==> config.mk <==
export PLATFORM = ihp-sg13g2
export DESIGN_NAME = ka26_fold_ctrl
export DESIGN_NICKNAME = d
export VERILOG_FILES = /design/src/rtl/ka26_fold_ctrl.sv
export SDC_FILE = /design/constraint.sdc
export NUM_CORES = 1
export LEC_CHECK = 0
export ABC_CLOCK_PERIOD_IN_PS = 2500
export BUFFER_PORTS_ARGS = -buffer_cell sg13g2_buf_1
export CAP_MARGIN = 10
export CORE_MARGIN = 22
export CORE_UTILIZATION = 60
export DETAILED_ROUTE_END_ITERATION = 10
export GPL_ROUTABILITY_DRIVEN = 0
export HOLD_SLACK_MARGIN = 0.03
export PLACE_DENSITY = 0.93
export RECOVER_POWER = 25
export SLEW_MARGIN = 20
export SYNTH_ARGS = -nofsm -noshare
export SYNTH_HDL_FRONTEND = slang
export SYNTH_SLANG_ARGS = --single-unit
export TNS_END_PERCENT = 20
==> constraint.sdc <==
create_clock -name clk -period 2.5 [get_ports clk]
set_clock_uncertainty 0.2 [all_clocks]
set_input_delay 0 -clock clk [delete_from_list [all_inputs] [get_ports clk]]
set_output_delay 0 -clock clk [all_outputs]
set_load 0.01 [all_outputs]
==> src/rtl/ka26_fold_ctrl.sv <==
// 26x26 carry-less multiplier that folds one 13-bit Karatsuba core over three cycles.
// The LO, HI and MID sub-products are XOR-accumulated into a 51-bit result with a 13-bit overlap.

module KA_13bit (
   input  logic [12:0] a,
   input  logic [12:0] b,
   output logic [24:0] p
);

   function automatic logic [12:0] clmul7(input logic [6:0] x, input logic [6:0] y);
      logic [12:0] r;
      r = '0;
      for (int i = 0; i < 7; i++) begin
         if (y[i]) r = r ^ ({6'b0, x} << i);
      end
      return r;
   endfunction

   logic [12:0] pl;
   logic [12:0] ph;
   logic [12:0] pm;

   // One Karatsuba level inside the core: a 7-bit low half and a 6-bit high half.
   always_comb begin
      pl = clmul7(a[6:0], b[6:0]);
      ph = clmul7({1'b0, a[12:7]}, {1'b0, b[12:7]});
      pm = clmul7(a[6:0] ^ {1'b0, a[12:7]}, b[6:0] ^ {1'b0, b[12:7]});
      p  = {12'b0, pl} ^ ({12'b0, pl ^ ph ^ pm} << 7) ^ ({12'b0, ph} << 14);
   end

endmodule

module ka26_fold_ctrl (
   input  logic        clk,
   input  logic        rst,
   input  logic        in_valid,
   output logic        in_ready,
   input  logic [25:0] a,
   input  logic [25:0] b,
   output logic        out_valid,
   input  logic        out_ready,
   output logic [50:0] y,
   output logic        busy
);

   typedef enum logic [2:0] {IDLE, LO, HI, MID, DONE} state_t;

   state_t      state_q, state_d;
   logic [25:0] a_q, a_d;
   logic [25:0] b_q, b_d;
   logic [50:0] acc_q, acc_d;
   logic        out_valid_q, out_valid_d;
   logic        busy_q, busy_d;

   logic [12:0] ka_a;
   logic [12:0] ka_b;
   logic [24:0] p;
   logic [50:0] p_ext;
   logic        accept;

   KA_13bit u_ka (
      .a (ka_a),
      .b (ka_b),
      .p (p)
   );

   assign in_ready  = (state_q == IDLE) || ((state_q == DONE) && out_ready);
   assign accept    = in_valid && in_ready;
   assign out_valid = out_valid_q;
   assign busy      = busy_q;
   assign y         = acc_q;
   assign p_ext     = {26'b0, p};

   always_comb begin
      ka_a        = '0;
      ka_b        = '0;
      state_d     = state_q;
      a_d         = a_q;
      b_d         = b_q;
      acc_d       = acc_q;
      case (state_q)
         LO: begin
            ka_a = a_q[12:0];
            ka_b = b_q[12:0];
         end
         HI: begin
            ka_a = a_q[25:13];
            ka_b = b_q[25:13];
         end
         MID: begin
            ka_a = a_q[12:0] ^ a_q[25:13];
            ka_b = b_q[12:0] ^ b_q[25:13];
         end
         default: ;
      endcase

      // LO overwrites acc, so no explicit clear is needed between products.
      case (state_q)
         IDLE: begin
            if (accept) begin
               state_d = LO;
               a_d     = a;
               b_d     = b;
            end
         end
         LO: begin
            acc_d   = p_ext ^ (p_ext << 13);
            state_d = HI;
         end
         HI: begin
            acc_d   = acc_q ^ (p_ext << 13) ^ (p_ext << 26);
            state_d = MID;
         end
         MID: begin
            acc_d   = acc_q ^ (p_ext << 13);
            state_d = DONE;
         end
         DONE: begin
            if (accept) begin
               state_d = LO;
               a_d     = a;
               b_d     = b;
            end else if (out_ready) begin
               state_d = IDLE;
            end
         end
         default: state_d = IDLE;
      endcase

      out_valid_d = (state_d == DONE);
      busy_d      = (state_d == LO) || (state_d == HI) || (state_d == MID);
   end

   always_ff @(posedge clk or posedge rst) begin
      if (rst) begin
         state_q     <= IDLE;
         a_q         <= '0;
         b_q         <= '0;
         acc_q       <= '0;
         out_valid_q <= 1'b0;
         busy_q      <= 1'b0;
      end else begin
         state_q     <= state_d;
         a_q         <= a_d;
         b_q         <= b_d;
         acc_q       <= acc_d;
         out_valid_q <= out_valid_d;
         busy_q      <= busy_d;
      end
   end

endmodule

==> results of run 1 <==
==> area by class of cell <==
type                       instances  area, sq um  area share
multi-input combinational        732         8360       0.471
sequential                       107         5250       0.295
timing repair buffer             357         3250       0.183
clock buffer                      17          749      0.0422
inverter                          23          125     0.00705
clock inverter                     5         27.2     0.00153
==> per-stage QoR <==
step	hold WS (ns)	setup TNS, ns	setup slack (ns)	utilization
2_1_floorplan	-0.0709	0	0.254	-
5_1_grt	0.0415	-1.39	-0.126	0.760
4_1_cts	0.0315	-0.00152	-0.00152	0.741
3_5_place_dp	-0.00920	-0.297	-0.0803	0.663
6_report	0.0510	-0.0917	-0.0392	0.760
3_3_place_gp	-0.00995	0	0.0119	0.663
==> layer usage <==
layer,track usage,vias up,share of wire
Metal1,-,3883,-
Metal2,0.327,3952,0.48
Metal3,0.176,667,0.40
Metal4,0.00904,14,0.12
Metal5,0,-,0.00080
==> cell families after synthesis <==
| family | share of synthesized area |
|---|---|
| flip-flops | 0.363 |
| multiplexers | 0.0893 |
| AO/OA/AOI/OAI | 0.0974 |
| AND/OR/NAND/NOR | 0.213 |
| buffers and inverters | 0.0608 |
| XOR/XNOR | 0.176 |
==> timing repair <==
item | 4_1_cts | 5_1_grt
setup buffers | 12 | 48
hold buffers | 56 | 0
hold endpoints to repair | 57 | 0
resized for setup | 2 | 17
pin swaps | 10 | 39
endpoints found under the setup margin | 14 | 35
==> worst min-delay path by stage <==
| stage | start | end | slack, ns | depth (start not counted) |
|---|---|---|---|---|
| floorplan | out_ready | in_ready | -0.07 | 2 |
| global placement | a[7] | a_q[7] | -0.01 | 2 |
| detailed placement | a[4] | a_q[4] | -0.009 | 2 |
| CTS | a[15] | a_q[15] | 0.03 | 3 |
| global route | b[2] | b_q[2] | 0.04 | 3 |
| finish | b[10] | b_q[10] | 0.05 | 3 |
==> critical path, stage by stage (launching register included) <==
cell      delay, ns
dfrbpq_2       0.24
buf_1          0.16
nand2_2        0.10
xor2_1         0.18
nand3_1        0.26
buf_1          0.14
a22oi_1        0.10
xnor2_1        0.13
xnor2_1        0.15
xnor2_1        0.16
xnor2_1        0.13
buf_2          0.14
buf_1          0.11
o21ai_1        0.09
a221oi_1       0.09
==> synthesized netlist by cell type, drive strengths merged <==
master and n:
a21o 9, a21oi 35, a221oi 5, a22oi 43, and2 7, and3 4
and4 5, buf 75, dfrbpq 107, inv 23, mux2 71, nand2 104
nand2b 12, nand3 35, nand3b 3, nand4 8, nor2 59, nor2b 1
nor3 69, nor4 5, o21ai 48, or2 17, or3 17, xnor2 142
xor2 33
==> sequential cells by signal (all words and copies together), names as in the netlist <==
register / cells
a_q: 26
b_q: 26
busy: 1
out_valid: 1
state_q: 2
y: 51
==> metrics.txt, run 1 <==
outcome=complete, but fails checks; violated checks=max-fanout violations, negative setup slack; Clock transition at path regs=roughly 0.03 ns; largest cells by area after synthesis=dfrbpq_1 36%, xnor2_1 14%, mux2_1 8.9%; R2R setup slack=-0.04 ns; final instance count without filler cells=about 1200; dpl hpwl=approximately 26000 um; post-synthesis average cell area=15.4 sq um; DRC Markers=0; worst skew pair latency=around 0.3 ns; pins over their fanout limit=1; min cycle time layout=~2.5 ns; part of the Yosys area used for sequential elements=0.363; die area=just under 40000 sq um; area leader, netlist=dfrbpq_1; slew margin rel.=0.846; H-tree Lvls=4; io pins=110; Setup crit start=state_q[0]; global route total overflow=0; initial antenna violation count=0; worst setup path endpoint=y[36]; row count=40; syn nets=993; routed len/inst=about 31 um; Fillers=just over 900; CTS tree=done; dpl cells=1103; Layout Nets=approximately 1300; Worst Tran Pin Value=0.387 ns; Tapcells=0; Yosys reg bits=107; 1st-iter DRT viols=783; Placeable Area=about 23000 sq um; Routed Metal2 length=between 15000 and 20000 um; CP Capture Type=flip-flop; Metal4 wire length=between 4000 and 5000 um; global-route wire length before repair=55600 um; R2R Path Start=state_q[0]; drt pass-1 iters=5; gr usage total=0.123; aggregate routed wire length=about 39000 um; FF-to-FF End=y[36]; CP Class=reg2reg; Syn Inst Count=around 940; area share of the largest cell type after synthesis=0.363; Initial Utilization=0.618; worst setup margin=-0.0392 ns; most frequent cells in the layout=265 x buf_1, 142 x xnor2_1, 105 x dfrbpq_1; vias per inst=about 6.9; IO buf count=109; max-cap violation count=0; mapped cell area=14400 sq um; Worst Path Arrival=2.50 ns; R2R cell count=14; via count=8516; Slew Viols, Final=0; Startpoint Class=flip-flop; root buffer cell=buf_8; Die W=~200 um; RSZ-0062 raised after global routing=true; clk buf depth=2; Metal3 wire length=roughly 15000 um; HP Class=in2reg; design area=17800 sq um; post-synth cell types=32; Critical Path RT=roughly 2.5 ns; vias in the first global route=approximately 7800; share of layout cells above drive strength 1=0.0693; Final Hold Violating Endpoints=0; total CTS buffers=17; area delta synth->final=23.0%; ant diodes=0; commonest non-fill, non-tap cell in the layout=buf_1; ANT nets after route=0; Post-DP Area=15500 sq um; die height=about 200 um; Synth Warn #=1; largest net degree at the start of global routing=17; clock sinks=107; fmax=just under 400 MHz; period utilization=1.02; worst-path maximum fanout=8; final setup fails=4
Power of run 1 is not shown: default switching activity piles up to over one toggle a cycle in this logic, so the estimate is an artifact.
==> run 2, diff against run 1 <==
Settings changed: ABC_AREA set to 1, MAX_ROUTING_LAYER set to Metal4.
==> run 2 against run 1 <==
The flow finishes with violations (max-fanout violations). Critical endpoint is now y[27]. Synthesized cell count rose by 13%. Final cell count rose by 5.5%. Utilization fell by 3.4 points. Area after synthesis rose by 0.77%. Maximum frequency rose by 5.6%. First-iteration DRC count fell by 11%.
==> metrics.txt, run 2 <==
uppermost layer routed=Metal4; commonest non-fill, non-tap cell in the layout=nand2_1; ANT nets after route=0 (unchanged); worst-path maximum fanout=7 (-1); Worst Path Arrival=2.40 ns (-0.10 ns); drt pass-1 iters=5 (unchanged); area share of the largest cell type after synthesis=0.360 (-0.00280); Yosys reg bits=107 (unchanged); Crit path top cell by count=nand2_1; Metal3 wire length=14700 um (-5.2%); CP Capture Type=flip-flop; part of the Yosys area used for sequential elements=0.360 (-0.00280); die area=39900 sq um (+0.59%); root buffer cell=buf_8; io pins=110 (unchanged); Fillers=1017 (+12%); top-count cell post-synth=nand2_1; WP buf/inv=1 (-3); CTS tree=done; Worst Hold End=b_q[8]; routed len/inst=27.9 um (-11%); CP top delay family=simple AND/OR/NAND/NOR gates; Routed Metal2 length=17900 um (-4.3%); HP Class=in2reg; Critical Path RT=2.49 ns (+0.03 ns); max FFs per register=51 (unchanged); Clock transition at path regs=0.03 ns (about the same); Initial Utilization=0.604 (-0.0142); R2R cell count=17 (+3); design area=17500 sq um (-1.5%); FF-to-FF End=y[27]; dpl hpwl=25700 um (-0.17%); Final Hold Violating Endpoints=0 (unchanged); min cycle time layout=2.41 ns (-0.134 ns); mapped cell area=14500 sq um (+0.77%); clock sinks=107 (unchanged); final setup fails=0 (-4); period utilization=0.962 (-0.0535); post-synth cell types=29 (-9.4%); post-synthesis average cell area=13.8 sq um (-11%); sequence of cells on the critical path=buf_2, nand2_1, nand2_1, nand2_1, nor2_2, xnor2_1, nand2_1, xnor2_1, nand2_1, nand2_2, xnor2_1, nand2_2, nand3_1, nand2_2, nand2_1, nand3_1, nand3_1; Placeable Area=24100 sq um (+3.1%); max-cap violation count=0 (unchanged); Hold Path Stages=3 (unchanged); largest net degree at the start of global routing=17 (unchanged); CP Class=reg2reg; DRC Markers=0 (unchanged); global-route wire length before repair=55500 um (-0.16%); setup total negative slack=0 ns (+0.0917 ns); vias per inst=6.36 (-7.4%); row count=41 (+2.5%); Layout Nets=1362 (+5.3%); ant diodes=0 (unchanged); violated checks=max-fanout violations; area leader, netlist=dfrbpq_1; Worst Tran Pin Value=0.353 ns (-0.0345 ns); outcome=complete, but fails checks; share of layout cells above drive strength 1=0.0917 (+0.0224); initial antenna violation count=0 (unchanged); Metal4 wire length=3940 um (-12%); IO buf count=109 (unchanged); most frequent cells in the layout=301 x nand2_1, 177 x buf_1, 125 x nor2_1; Synth Warn #=1 (unchanged); 1st-iter DRT viols=696 (-11%); Top FF cell, synth=dfrbpq_1; largest cells by area after synthesis=dfrbpq_1 36%, nand2_1 15%, xnor2_1 12%; Syn Inst Count=1055 (+13%); via count=8321 (-2.3%); fmax=416 MHz (+5.6%); syn nets=1111 (+12%); R2R setup slack=0.09 ns (+0.13 ns); slew margin rel.=0.859 (+0.0137); H-tree Lvls=4 (unchanged); Place WS=0.0970 ns (+0.177 ns); Die W=200 um (+0.30%); total CTS buffers=17 (unchanged); Slew Viols, Final=0 (unchanged); gr usage total=0.169 (+0.0456); Post-DP Area=15500 sq um (about the same); Finished Core Util=0.726 (-0.0343); clk buf depth=2 (unchanged); aggregate routed wire length=36500 um (-5.6%); vias in the first global route=7863 (+1.2%); CP max stage cell=xnor2_1; pins over their fanout limit=1 (unchanged); delay of the slowest cell on the worst path=0.29 ns (+0.03 ns); area delta synth->final=20.3%; Tapcells=0 (unchanged); Startpoint Class=flip-flop; global route total overflow=0 (unchanged); origin of the worst min-delay path=b[8]; worst skew pair latency=0.31 ns (about the same); die height=200 um (+0.30%); worst setup margin=0.0947 ns (+0.134 ns); Synth top cells by count=303 x nand2_1, 125 x nor2_1, 122 x xnor2_1; R2R Path Start=state_q[1]
-- run 2: cell types whose count changed after synthesis, sizes merged, moves of 20 or more --
cell   previous run  this run
xnor2           142       122
a22oi            43         1
inv              23        55
nand2           104       348
buf              75        31
nand3            35        61
nor3             69         7
o21ai            48        24
nor2             59       146
-- run 2: cell families (layout without fill, tap and decap cells) --
| logic type | after synthesis | in the layout | share of synthesized area |
|---|---|---|---|
| XOR/XNOR | 156 | 156 | 0.156 |
| multiplexers | 53 | 53 | 0.0661 |
| AO/OA/AOI/OAI | 65 | 65 | 0.0425 |
| flip-flops | 107 | 107 | 0.360 |
| AND/OR/NAND/NOR | 588 | 588 | 0.324 |
| buffers and inverters | 86 | 340 | 0.0516 |
-- run 2: area by class of cell --
class | instances | area [sq um] | share of cell area
clock inverters | 5 | 27.2 | 0.00156
repair buffers | 263 | 2600 | 0.149
clock buffers | 17 | 749 | 0.0428
multi-input cells | 862 | 8560 | 0.489
flip-flops and latches | 107 | 5240 | 0.300
inverters | 55 | 314 | 0.0179
-- run 2: worst max-delay path by stage --
stage | startpoint | end | slack, ns | cells after the start
final | state_q[1] | y[27] | 0.09 | 17
after detailed placement | state_q[1] | y[31] | 0.1 | 15
after global placement | state_q[1] | y[30] | 0.23 | 14
after CTS | state_q[1] | y[31] | 0.09 | 15
after global routing | state_q[1] | y[39] | -0.02 | 13
after floorplan | rst | a_q[0] | 0.25 | 1
-- run 2: what timing repair did --
action | in CTS | in global routing
endpoints found under the hold margin | 59 | 2
gates resized for setup | 0 | 9
setup endpoints to repair | 0 | 23
hold buffers | 64 | 2
setup buffers | 0 | 14
-- run 2: metal layers --
layer / track usage / vias to the layer above
Metal1: - / 3917
Metal5: - / -
Metal3: 0.172 / 588
Metal2: 0.319 / 3816
Metal4: 0.0149 / 0
-- run 2: through the flow --
| stage | cells | hold slack, ns |
|---|---|---|
| detailed placement | 1207 | -0.00902 |
| floorplan | 1055 | -0.0859 |
| global route | 1309 | 0.0321 |
| global placement | 1207 | -0.0161 |
| finish | 1309 | 0.0571 |
| CTS | 1293 | 0.0305 |
-- run 2: worst min-delay path: cells and delay by family --
kind	cells	cell delay, ns
buffers and inverters	2	0.41
multiplexers	1	0.08
Power of run 2 is left out for the same reason.
==> run 3, diff against run 2 <==
Settings changed: GPL_ROUTABILITY_DRIVEN 0 to not set, SETUP_SLACK_MARGIN set to 0.2.
==> run 3 against run 2 <==
The flow still finishes with violations (max-fanout violations). Global-route usage about the same. Critical path depth fell by 1. Sequential share of layout area shrank 1.2 points. Via count rose by 7.2%. Highest routed layer unchanged.
==> metrics.txt, run 3 (same netlist as run 2, synthesis figures left out) <==
outcome=complete, but fails checks; violated checks=max-fanout violations; gr usage total=0.169 (+0.000206); Finished Core Util=0.755 (+0.0296); clock sinks=107 (unchanged); max FFs per register=51 (unchanged); Placeable Area=24100 sq um (unchanged); global-route wire length before repair=55500 um (about the same); area delta synth->final=25.2%; worst skew pair latency=0.31 ns (about the same); GR Layer Usage Metal2=0.323 (+0.00373); share of layout cells above drive strength 1=0.128 (+0.0360); final instance count without filler cells=1371 (+4.7%); IO buf count=109 (unchanged); initial antenna violation count=0 (unchanged); worst-path maximum fanout=8 (+1); Clock transition at path regs=0.03 ns (about the same); Post-DP Area=15500 sq um (unchanged); dpl cells=1207 (unchanged); RSZ-0062 raised after global routing=true; Critical Path RT=2.49 ns (about the same); CP Capture Type=flip-flop; final setup fails=0 (unchanged); Metal3 wire length=15500 um (+5.3%); io pins=110 (unchanged); slew margin rel.=0.844 (-0.0149); routed len/inst=29.2 um (+4.7%); min cycle time layout=2.38 ns (-0.0226 ns); ant diodes=0 (unchanged); Slew Viols, Final=0 (unchanged); root buffer cell=buf_8; Tapcells=0 (unchanged); Metal4 wire length=5400 um (+37%); die height=200 um (unchanged); period utilization=0.953 (-0.00903); drt pass-1 iters=5 (unchanged); die area=39900 sq um (unchanged); H-tree Lvls=4 (unchanged); total CTS buffers=17 (unchanged); vias per inst=6.51 (+2.4%); gr busiest metal=Metal2; pins over their fanout limit=1 (unchanged); dpl hpwl=25700 um (unchanged); Worst Path Arrival=2.37 ns (-0.03 ns); Metal3 Track Usage GR=0.170 (-0.00174); global placer's final weighted congestion=between 0.6 and 0.7; clk buf depth=2 (unchanged); Metal4 Track Usage GR=0.0141 (-0.000791); Layout Nets=1424 (+4.6%); largest net degree at the start of global routing=17 (unchanged); vias in the first global route=7870 (+0.089%); max-cap violation count=0 (unchanged); Routed Metal2 length=19200 um (+7.1%); Startpoint Class=flip-flop; HP Class=in2reg; aggregate routed wire length=40000 um (+9.6%); Min Hold Slack=0.0561 ns (-0.000960 ns); sequence of cells on the critical path=buf_8, buf_2, nand2_2, o21ai_1, nand2_1, nor2_2, buf_1, nand2_1, xnor2_1, xnor2_1, xnor2_1, buf_2, buf_2, xnor2_1, xor2_1, a21o_1; design area=18200 sq um (+4.1%); delay of the slowest cell on the worst path=0.23 ns (-0.06 ns); DRC Markers=0 (unchanged); most frequent cells in the layout=274 x nand2_1, 222 x buf_1, 122 x xnor2_1; ANT nets after route=0 (unchanged); global route total overflow=0 (unchanged); CTS tree=done; 1st-iter DRT viols=929 (+33%); Worst Tran Pin Value=0.390 ns (+0.0373 ns); Initial Utilization=0.604 (unchanged); CP max stage cell=dfrbpq_2; fmax=420 MHz (+0.95%); via count=8920 (+7.2%); Crit path top cell by count=xnor2_1; Die W=200 um (unchanged); row count=41 (unchanged); Final Hold Violating Endpoints=0 (unchanged); CP Class=reg2reg; commonest non-fill, non-tap cell in the layout=nand2_1
-- run 3: changes by cell type in the layout (fill, tap and decap cells not counted), sizes merged --
cell  delta
buf     +62
-- run 3: metal layers --
metal,part of all wire,vias to the layer above
Metal3,0.39,742
Metal1,-,4039
Metal4,0.13,0
Metal2,0.48,4139
Metal5,0,-
-- run 3: worst paths after layout --
path                            slack [ns]  cells past startpoint         end  startpoint
worst max-delay path                  0.12                     16       y[21]  state_q[0]
worst min-delay path                  0.06                      3      a_q[5]        a[5]
worst max register to register        0.12                     16       y[21]  state_q[0]
worst min register to register        0.09                      1       y[44]       y[44]
max in group asynchronous             1.02                      6      b_q[3]         rst
min in group asynchronous             0.25                      3  state_q[1]         rst
-- run 3: worst max-delay path, delay by kind of cell (launching register included) --
family | cells | cell delay [ns]
xor gates and xnor gates | 5 | 0.68
buffers and inverters | 5 | 0.59
DFF | 1 | 0.23
AOI/OAI and AO/OA | 2 | 0.15
and+or+nand+nor | 4 | 0.40
-- run 3: timing repair --
action	in CTS	in global routing
pin swaps	6	48
resized for setup	4	60
endpoints found under the hold margin	59	2
setup endpoints to repair	18	39
hold buffers	64	2
setup buffers	10	66
-- run 3: through the flow --
| step | setup TNS (ns) | setup WS (ns) |
|---|---|---|
| after floorplan | 0 | 0.254 |
| after global placement | 0 | 0.226 |
| after detailed placement | 0 | 0.0970 |
| after CTS | 0 | 0.185 |
| after global routing | -0.0635 | -0.0274 |
| final | 0 | 0.117 |
-- run 3: area by class of cell --
class	count	area (sq um)
Sequential cell	107	5250
Timing Repair Buffer	325	3160
Fill cell	945	5900
Clock inverter	5	27.2
Clock buffer	17	749
Multi-Input combinational cell	862	8700
Inverter	55	318
Power of run 3 is left out for the same reason.
